`src/rtl/gmii_mac_tx.sv`:
```
// MAC-side GMII transmitter: wraps an AXI-stream payload with preamble/SFD,
// optional zero padding, the Ethernet FCS and the inter-frame gap.
module gmii_mac_tx #(
    parameter int ENABLE_PADDING   = 1,
    parameter int MIN_FRAME_LENGTH = 64,
    parameter int IFG              = 12
) (
    input  logic       clk,
    input  logic       rst,
    input  logic [7:0] s_axis_tdata,
    input  logic       s_axis_tvalid,
    output logic       s_axis_tready,
    input  logic       s_axis_tlast,
    input  logic       s_axis_tuser,
    output logic [7:0] gmii_txd,
    output logic       gmii_tx_en,
    output logic       gmii_tx_er,
    output logic       start_packet,
    output logic       error_underflow
);

    typedef enum logic [2:0] {IDLE, PREAMBLE, PAYLOAD, PAD, FCS, IFG_WAIT, DRAIN} state_t;

    localparam logic [6:0] PAD_TARGET = 7'(MIN_FRAME_LENGTH - 4);
    localparam logic [7:0] IFG_LAST   = 8'(IFG - 1);

    state_t      state, state_next;
    logic [7:0]  cnt, cnt_next;
    logic [6:0]  byte_cnt, byte_cnt_next, byte_cnt_inc;
    logic [31:0] crc, crc_next, fcs;
    logic [7:0]  txd_next;
    logic        tx_en_next, tx_er_next, start_next, underflow_next;

    // Reflected CRC-32 (poly 0x04C11DB7 -> 0xEDB88320), one byte per call.
    function automatic logic [31:0] crc_byte(input logic [31:0] c, input logic [7:0] d);
        logic [31:0] r;
        r = c ^ {24'h0, d};
        for (int i = 0; i < 8; i++) begin
            r = r[0] ? ((r >> 1) ^ 32'hEDB88320) : (r >> 1);
        end
        return r;
    endfunction

    // The SFD cycle is already PAYLOAD state, so tready depends on state alone.
    assign s_axis_tready = (state == PAYLOAD) || (state == DRAIN);
    assign byte_cnt_inc  = (byte_cnt == 7'd127) ? byte_cnt : byte_cnt + 7'd1;
    assign fcs           = ~crc;

    always_ff @(posedge clk or posedge rst) begin
        if (rst) begin
            state           <= IDLE;
            cnt             <= 8'd0;
            byte_cnt        <= 7'd0;
            crc             <= 32'hFFFFFFFF;
            gmii_txd        <= 8'h00;
            gmii_tx_en      <= 1'b0;
            gmii_tx_er      <= 1'b0;
            start_packet    <= 1'b0;
            error_underflow <= 1'b0;
        end else begin
            state           <= state_next;
            cnt             <= cnt_next;
            byte_cnt        <= byte_cnt_next;
            crc             <= crc_next;
            gmii_txd        <= txd_next;
            gmii_tx_en      <= tx_en_next;
            gmii_tx_er      <= tx_er_next;
            start_packet    <= start_next;
            error_underflow <= underflow_next;
        end
    end

    // Next-state logic also computes the GMII values for the following cycle.
    always_comb begin
        state_next     = state;
        cnt_next       = cnt;
        byte_cnt_next  = byte_cnt;
        crc_next       = crc;
        txd_next       = 8'h00;
        tx_en_next     = 1'b0;
        tx_er_next     = 1'b0;
        start_next     = 1'b0;
        underflow_next = 1'b0;
        case (state)
            IDLE: begin
                crc_next      = 32'hFFFFFFFF;
                byte_cnt_next = 7'd0;
                cnt_next      = 8'd0;
                if (s_axis_tvalid) begin
                    txd_next   = 8'h55;
                    tx_en_next = 1'b1;
                    state_next = PREAMBLE;
                end
            end
            PREAMBLE: begin
                tx_en_next = 1'b1;
                if (cnt == 8'd6) begin
                    txd_next   = 8'hD5;
                    start_next = 1'b1;
                    cnt_next   = 8'd0;
                    state_next = PAYLOAD;
                end else begin
                    txd_next = 8'h55;
                    cnt_next = cnt + 8'd1;
                end
            end
            PAYLOAD: begin
                tx_en_next = 1'b1;
                if (s_axis_tvalid) begin
                    txd_next      = s_axis_tdata;
                    crc_next      = crc_byte(crc, s_axis_tdata);
                    byte_cnt_next = byte_cnt_inc;
                    if (s_axis_tlast) begin
                        tx_er_next = s_axis_tuser;
                        if ((ENABLE_PADDING != 0) && (byte_cnt_inc < PAD_TARGET)) begin
                            state_next = PAD;
                        end else begin
                            state_next = FCS;
                        end
                    end
                end else begin
                    tx_er_next     = 1'b1;
                    underflow_next = 1'b1;
                    state_next     = DRAIN;
                end
            end
            PAD: begin
                tx_en_next    = 1'b1;
                crc_next      = crc_byte(crc, 8'h00);
                byte_cnt_next = byte_cnt_inc;
                if (byte_cnt_inc >= PAD_TARGET) begin
                    state_next = FCS;
                end
            end
            FCS: begin
                tx_en_next = 1'b1;
                txd_next   = 8'(fcs >> {cnt[1:0], 3'b000});
                if (cnt == 8'd3) begin
                    cnt_next   = 8'd0;
                    state_next = IFG_WAIT;
                end else begin
                    cnt_next = cnt + 8'd1;
                end
            end
            IFG_WAIT: begin
                crc_next      = 32'hFFFFFFFF;
                byte_cnt_next = 7'd0;
                if (cnt == IFG_LAST) begin
                    cnt_next   = 8'd0;
                    state_next = IDLE;
                end else begin
                    cnt_next = cnt + 8'd1;
                end
            end
            DRAIN: begin
                if (s_axis_tvalid && s_axis_tlast) begin
                    cnt_next   = 8'd0;
                    state_next = IFG_WAIT;
                end
            end
            default: state_next = IDLE;
        endcase
    end

endmodule

```
`config.mk`:
```
export PLATFORM = ihp-sg13g2
export DESIGN_NAME = gmii_mac_tx
export DESIGN_NICKNAME = d
export VERILOG_FILES = /design/src/rtl/gmii_mac_tx.sv
export SDC_FILE = /design/constraint.sdc
export NUM_CORES = 1
export LEC_CHECK = 0
export BUFFER_PORTS_ARGS = -buffer_cell sg13g2_buf_2
export CORE_ASPECT_RATIO = 1.4
export CORE_MARGIN = 20
export CORE_UTILIZATION = 28
export CTS_BUF_LIST = sg13g2_buf_4 sg13g2_buf_8
export CTS_CLUSTER_DIAMETER = 50
export DETAILED_ROUTE_END_ITERATION = 16
export PLACE_DENSITY = 0.47
export REMOVE_ABC_BUFFERS = 1
export SYNTH_ARGS = -nofsm -noshare
export SYNTH_HDL_FRONTEND = slang
export SYNTH_SLANG_ARGS = --single-unit
```
`constraint.sdc`:
```
create_clock -name clk -period 1.4 [get_ports clk]
set_input_delay 0.14 -clock clk [delete_from_list [all_inputs] [get_ports clk]]
set_output_delay 0.14 -clock clk [all_outputs]
set_load 0.005 [all_outputs]
```
---- After elaboration in Yosys (flattened, before gate mapping) ----
Cells that the tools add are included.
storage, ports and cells
  bits of input ports ..................... 13
  register bits after elaboration ......... 62
  word-level logic and storage cells ...... 109
operators by class
  magnitude comparators ................... 2
  eq/ne operators ......................... 18
  $add $sub $neg .......................... 2
  shift-type cells ........................ 1
  mux-type cells .......................... 49
  bitwise gates (word level) .............. 18
  reduce and logical (&&, ||, !) cells .... 10
operator list
  kind                   number
  $mux W32               17
  $not A13 Y14           16
  $pmux W32 S3           1
  $mux W8                6
  $pmux W8 S5            1
  $not A32 Y32           1
  $pmux W8 S4            1
  $shr A32 B5 Y8         1
  $xor A32 B8 Y32        1
  $mux W3                9
  $mux W7                3
  $pmux W3 S7            1
  $pmux W7 S3            1
  $ne A2 B2 Y1 const B   6
  $eq A3 B3 Y1 const B   3
  $add A8 B1 Y8 const B  1
  $eq A8 B2 Y1 const B   1
  $eq A8 B3 Y1 const B   1
  $eq A8 B4 Y1 const B   1
  $mux W1                8
  $add A7 B1 Y7 const B  1
  $eq A7 B7 Y1 const B   1
  $ge A7 B6 Y1 const B   1
  $lt A7 B6 Y1 const B   1
  other kinds (14)       16

---- Logic depth before layout (Yosys ltp) ----
Gate-level depths: netlist (run 1).
  word-level depth ........................ 19
  mapped depth ............................ 10
  gate-level depth less buffers ........... 7

---- Worst setup path after synthesis (run 1) ----
No wires, ideal clock.
  path kind ............................... register to register
  from .................................... register crc[7]
  to ...................................... register crc[20]
  arrival ................................. 1.370 ns
  required time ........................... 1.267 ns
  cell stages (with the launch flop) ...... 10
  path slack .............................. -0.104 ns
  cell sequence ........................... dfrbpq_1 -> buf_8 -> xnor2_1 -> buf_8 -> xnor2_1 -> xor2_1 -> xnor2_1 -> nor3_1 -> o21ai_1 -> nand4_1
between the ends
  word-level cells in the longest chain between the ends .. 12
ends and longest elaborated chain
  what                           line  RTL
  start, declared                30    logic [31:0] crc, crc_next, fcs;
  start signal, assigned         64    crc <= crc_next;
  $xor A32 B8 Y32                37    r = c ^ {24'h0, d};
  $mux W32                       39    r = r[0] ? ((r >> 1) ^ 32'hEDB88320) : (r >> 1);
  $not A13 Y14 (no source line)  --
  $mux W32 (7 in a row)          39
  $mux W32                       109   if (s_axis_tvalid) begin
  $pmux W32 S3 *                 84    case (state)
Every way passes the cells marked *; elsewhere a longest branch is shown, timed or not. The select of a mux whose other input is x is not followed.
A chain may end at the register's enable or synchronous reset.

---- Worst setup path in the final report (run 1) ----
  from .................................... register crc[5]
  to ...................................... register crc[19]
between the ends
  word-level cells in the longest chain between the ends .. 13
ends and longest elaborated chain
  what                           line
  $xor A32 B8 Y32                37
  $mux W32 (6 in a row)          39
  $not A13 Y14 (no source line)  --
  $mux W32                       39
  $not A13 Y14 (no source line)  --
  $mux W32                       39
  $mux W32                       109
  $pmux W32 S3 *                 84
Marked as above.

==> reports/metrics.yaml, run 1 <==
status: "finished with violations"
violations: "fanout limit"
clk_pin_slew_ps: 30
setup_slack_ps: 70.6
die_w_um: 185
drv_cap: 0
dp_hpwl_mm: 15.5
synth_area_leaders: "dfrbpq_1, xnor2_1, o21ai_1, xor2_1, a21oi_1"
clock-root-buffer: "buf_8"
yosysTopAreaCellShare_pct: 37.0
setup_viol: 0
cts_tree: "done"
arrival_ps: 1420
fin_area_um2: 9340
drt_iter0_drc: 264
die_area_um2: 44800
cp-end-kind: "register"
drive_gt1_share_pct: 11.3
fin_setup_tns_ps: 0
core_um2: 28400
mostFrequentLayoutCells: "xnor2_1, buf_1, dfrbpq_1, o21ai_1, buf_2"
h-tree-depth: 4
drt_first_pass_iters: 4
cts_sinks: 62
viasPerCell: 6.40
relSlewSlack_pct: 86.7
reg2reg_depth: 8
gr-total-overflow: 0
grt_max_degree: 17
required_ps: 1490
fmax_mhz: 752
synth_seq_cells: 62
ys_types: 25
start_util_pct: 28.9
rrSetupSlack_ps: 70
cellLeakagePower_nw: 1230
fin_crit_sh_pct: 95.0
yosysTopAreaCell: "dfrbpq_1"
worst_slew_pin_slew_ps: 334
ir_worst_vdd_mv: 14.4
worstSetupPathType: "reg2reg"
drc: 0
antenna_cells: 0
detailed_place.area_um2: 8820
cts_hold_buf: 0
grt_use_total_pct: 5.98
hold_ws_ps: 96.7
p_total_mw: 6.08
wl_per_cell_um: 30.0
n_tap_cell: 0
syn_area_per_cell_um2: 15.1
fanout_violations: 1
min_period_ps: 1330
die_h_um: 243
skew_ps: 5.94
slew_violations: 0
syn-instance-count: 543
yosysSeqAreaShare_pct: 37.0
rsz0062_at_grt: "yes"
numPortBuffers: 25
globalplace.congestion: 0.467
nFillCells: 1910
dp_worst_setup_slack_ps: 8.19
antenna_found_initial: 0
synthToLayoutAreaGrowth_pct: 13.7
clk_latency_ps: 230
drtAntennaViolNets: 0
vias: 4132
clk_path_buf_depth: 2
yosysWarnings: 1
power_per_cell_area_nw_per_um2: 651
rows: 52
hold_violations: 0
ios: 26
syn_area_um2: 8210
cp_max_fo: 3
final_common_cell: "xnor2_1"
grt_pass1_wl_mm: 29.3
cts_buffers: 17
min_path_cells: 3
routed_wirelength_mm: 19.4
grt_pass1_vias: 4014
fin_nets: 659
worstSetupStartpointType: "register"
hold_path_class: "in2reg"
cell families (layout without fill, tap and decap cells):
logic type / Yosys count / count (layout) / share of synthesized area [%]
XOR/XNOR: 129 / 129 / 22.8
flip-flops: 62 / 62 / 37.0
multiplexers: 10 / 10 / 4.16
buffers and inverters: 75 / 178 / 7.07
AO/OA/AOI/OAI: 125 / 125 / 14.7
AND/OR/NAND/NOR: 142 / 142 / 14.3
repair_timing:
| item | in CTS | in global routing |
|---|---|---|
| gates resized for setup | 0 | 3 |
| pin swaps | 1 | 9 |
| endpoints found under the hold margin | 0 | 0 |
| setup buffers | 1 | 10 |
| endpoints found under the setup margin | 1 | 12 |
flip-flops by register name (all words and copies together), names as in the netlist:
| name | count |
|---|---|
| gmii_tx_en | 1 |
| gmii_txd | 8 |
| start_packet | 1 |
| gmii_tx_er | 1 |
| byte_cnt | 7 |
| crc | 32 |
| error_underflow | 1 |
| cnt | 8 |
| state | 3 |
where the power goes:
part | internal (mW) | switching [mW]
sequential | 2.57 | 0.0716
combinational | 0.914 | 1.11
clock | 0.885 | 0.527
area by class of cell:
| type | instances | area, um^2 | area share [%] |
|---|---|---|---|
| inverter | 25 | 136 | 1.46 |
| multi-input combinational | 406 | 4600 | 49.3 |
| clock buffer | 17 | 401 | 4.30 |
| clock inverter | 2 | 10.9 | 0.117 |
| sequential | 62 | 3040 | 32.6 |
| timing repair buffer | 134 | 1140 | 12.3 |
layer usage:
layer / up-vias / part of all wire [%] / routed length, um / global-route usage, %
Metal3: 131 / 40 / 7690 / 8.56
Metal4: 0 / 5.5 / 1070 / 0.331
Metal5: - / 0 / 0 / 0
Metal2: 1930 / 55 / 10600 / 15.9
Metal1: 2071 / - / - / -
critical path: stages (launching register included):
cell      delay [ps]
dfrbpq_1         230
xnor2_1          160
xnor2_1          170
xnor2_1          130
buf_2            120
xnor2_1          100
buf_2            130
xnor2_1           90
o21ai_1           90
per-stage QoR:
| stage | cells | util, % |
|---|---|---|
| 6_report | 646 | 32.9 |
| 2_1_floorplan | 493 | - |
| 4_1_cts | 636 | 32.5 |
| 5_1_grt | 646 | 32.9 |
| 3_3_place_gp | 616 | 31.1 |
| 3_5_place_dp | 616 | 31.1 |
cells in the mapped netlist:
library cell / instances
nor2b_1: 4
o21ai_1: 57
or2_1: 2
nor3_1: 12
nand2b_1: 14
nor2_1: 37
dfrbpq_1: 62
nor4_1: 2
a21oi_1: 35
xor2_1: 33
nand3_1: 16
buf_4: 1
and2_1: 11
xnor2_1: 96
mux4_1: 8
nand4_1: 5
inv_1: 25
buf_2: 5
nand2_1: 37
a21o_1: 6
buf_8: 4
nand3b_1: 2
buf_1: 40
mux2_1: 2
a22oi_1: 27
final timing paths:
path / from / to
worst max register to register: crc[5] / crc[19]
max in group asynchronous: rst / crc[29]
worst min-delay path: s_axis_tuser / gmii_tx_er
min in group asynchronous: rst / crc[2]
worst min register to register: byte_cnt[4] / byte_cnt[4]
worst max-delay path: crc[5] / crc[19]
No activity file was read; power rests on OpenSTA's default activity.
==> run 2, diff against run 1 <==
PLACE_DENSITY = 0.46   (was 0.47)
clock period = 1.6 ns   (was 1.4 ns; I/O delays follow)
==> reports/metrics.yaml, run 2 (same netlist as run 1, synthesis figures left out) <==
ios: 26
drt_first_pass_iters: 4
cts_sinks: 62
routed_wirelength_mm: 19.3
dp_cells: 594
worst_slew_pin_slew_ps: 400
drc: 0
h-tree-depth: 4
fanout_violations: 1
reg2reg_depth: 7
hold_path_class: "in2reg"
start_util_pct: 28.9
required_ps: 1700
grt_pass1_wl_mm: 29.4
rrSetupSlack_ps: 130
worstSetupPathType: "reg2reg"
cp_max_fo: 5
relSlewSlack_pct: 84.0
crit_path_start: "crc[6]"
slew_violations: 0
reg2reg_to: "crc[19]"
mostFrequentLayoutCells: "xnor2_1, buf_1, dfrbpq_1, o21ai_1"
worstSetupStartpointType: "register"
cts_tree: "done"
fin_nets: 630
regMostFlops: "crc"
core_um2: 28400
grt_max_degree: 17
grt_pass1_vias: 4003
cellLeakagePower_nw: 1250
drt_iter0_drc: 154
wl_per_cell_um: 31.3
drive_gt1_share_pct: 8.27
antenna_cells: 0
final_common_cell: "xnor2_1"
skew_ps: 4.53
vias: 3984
dp_hpwl_mm: 15.4
fin_crit_sh_pct: 91.7
cp-end-kind: "register"
drv_cap: 0
instances_no_fill: 617
die_w_um: 185
status: "finished with violations"
setup_viol: 0
globalplace.congestion: 0.478
cts_hold_buf: 0
synthToLayoutAreaGrowth_pct: 9.94
arrival_ps: 1560
r2r-start: "crc[6]"
n_tap_cell: 0
rsz0062_at_grt: "no"
rows: 52
min_period_ps: 1470
gr-total-overflow: 0
fmax_mhz: 682
numPortBuffers: 25
critical_path.endpoint: "crc[19]"
clk_latency_ps: 230
reg_top3: "crc (32), cnt (8), gmii_txd (8)"
antenna_found_initial: 0
violations: "fanout limit"
final_core_util_pct: 31.8
ir_worst_vdd_mv: 25.5
drtAntennaViolNets: 0
largest_reg_flops: 32
clk_path_buf_depth: 2
cts_buffers: 17
die_area_um2: 44800
viasPerCell: 6.46
power_per_cell_area_nw_per_um2: 584
clock-root-buffer: "buf_8"
clk_pin_slew_ps: 30
die_h_um: 243
hold_violations: 0
grt_use_total_pct: 6.00
run 2: worst min path at each step:
stage / startpoint / to / slack [ps] / cells past startpoint
3_3_place_gp: cnt[7] / cnt[7] / 290 / 1
4_1_cts: s_axis_tuser / gmii_tx_er / 110 / 3
5_1_grt: s_axis_tuser / gmii_tx_er / 100 / 3
2_1_floorplan: s_axis_tdata[7] / gmii_txd[7] / 260 / 2
6_report: s_axis_tuser / gmii_tx_er / 130 / 3
3_5_place_dp: cnt[7] / cnt[7] / 290 / 1
run 2: what timing repair did:
item / CTS / global route
setup buffers: 0 / 4
endpoints found under the setup margin: 0 / 4
gates resized for setup: 0 / 0
run 2: area by class of cell:
cell class / instances / area [um^2]
Multi-Input combinational cell: 406 / 4590
Sequential cell: 62 / 3040
Clock inverter: 2 / 10.9
Clock buffer: 17 / 401
Timing Repair Buffer: 105 / 849
Inverter: 25 / 136
Fill cell: 1910 / 19400
run 2: metal layers:
layer   GRT usage [%]  routed length, um
Metal2           16.2              10400
Metal3           8.66               7860
Metal4              0               1000
Metal5              0                 38
run 2: power by group:
part | internal, mW | switching (mW) | total, mW
sequential | 2.25 | 0.0798 | 2.33
combinational | 0.749 | 0.954 | 1.70
clock | 0.775 | 0.466 | 1.24
total | 3.77 | 1.50 | 5.27
run 2: critical path: stages (launching register included):
cell and delay (ps):
dfrbpq_1 260, xnor2_1 200, xnor2_1 230, xnor2_1 210, xnor2_1 130, buf_2 130
xnor2_1 80, o21ai_1 90
run 2: stage by stage:
stage | power [mW] | setup slack [ps] | instance area [um^2] | TNS, ps | hold WS [ps]
6_report | 5.27 | 134 | 9030 | 0 | 128
2_1_floorplan | 3.45 | -303 | 7770 | -5150 | 259
4_1_cts | 5.30 | 114 | 9000 | 0 | 112
3_3_place_gp | 4.03 | 83.9 | 8580 | 0 | 286
3_5_place_dp | 4.03 | 108 | 8580 | 0 | 292
5_1_grt | 5.53 | 0.482 | 9030 | 0 | 104
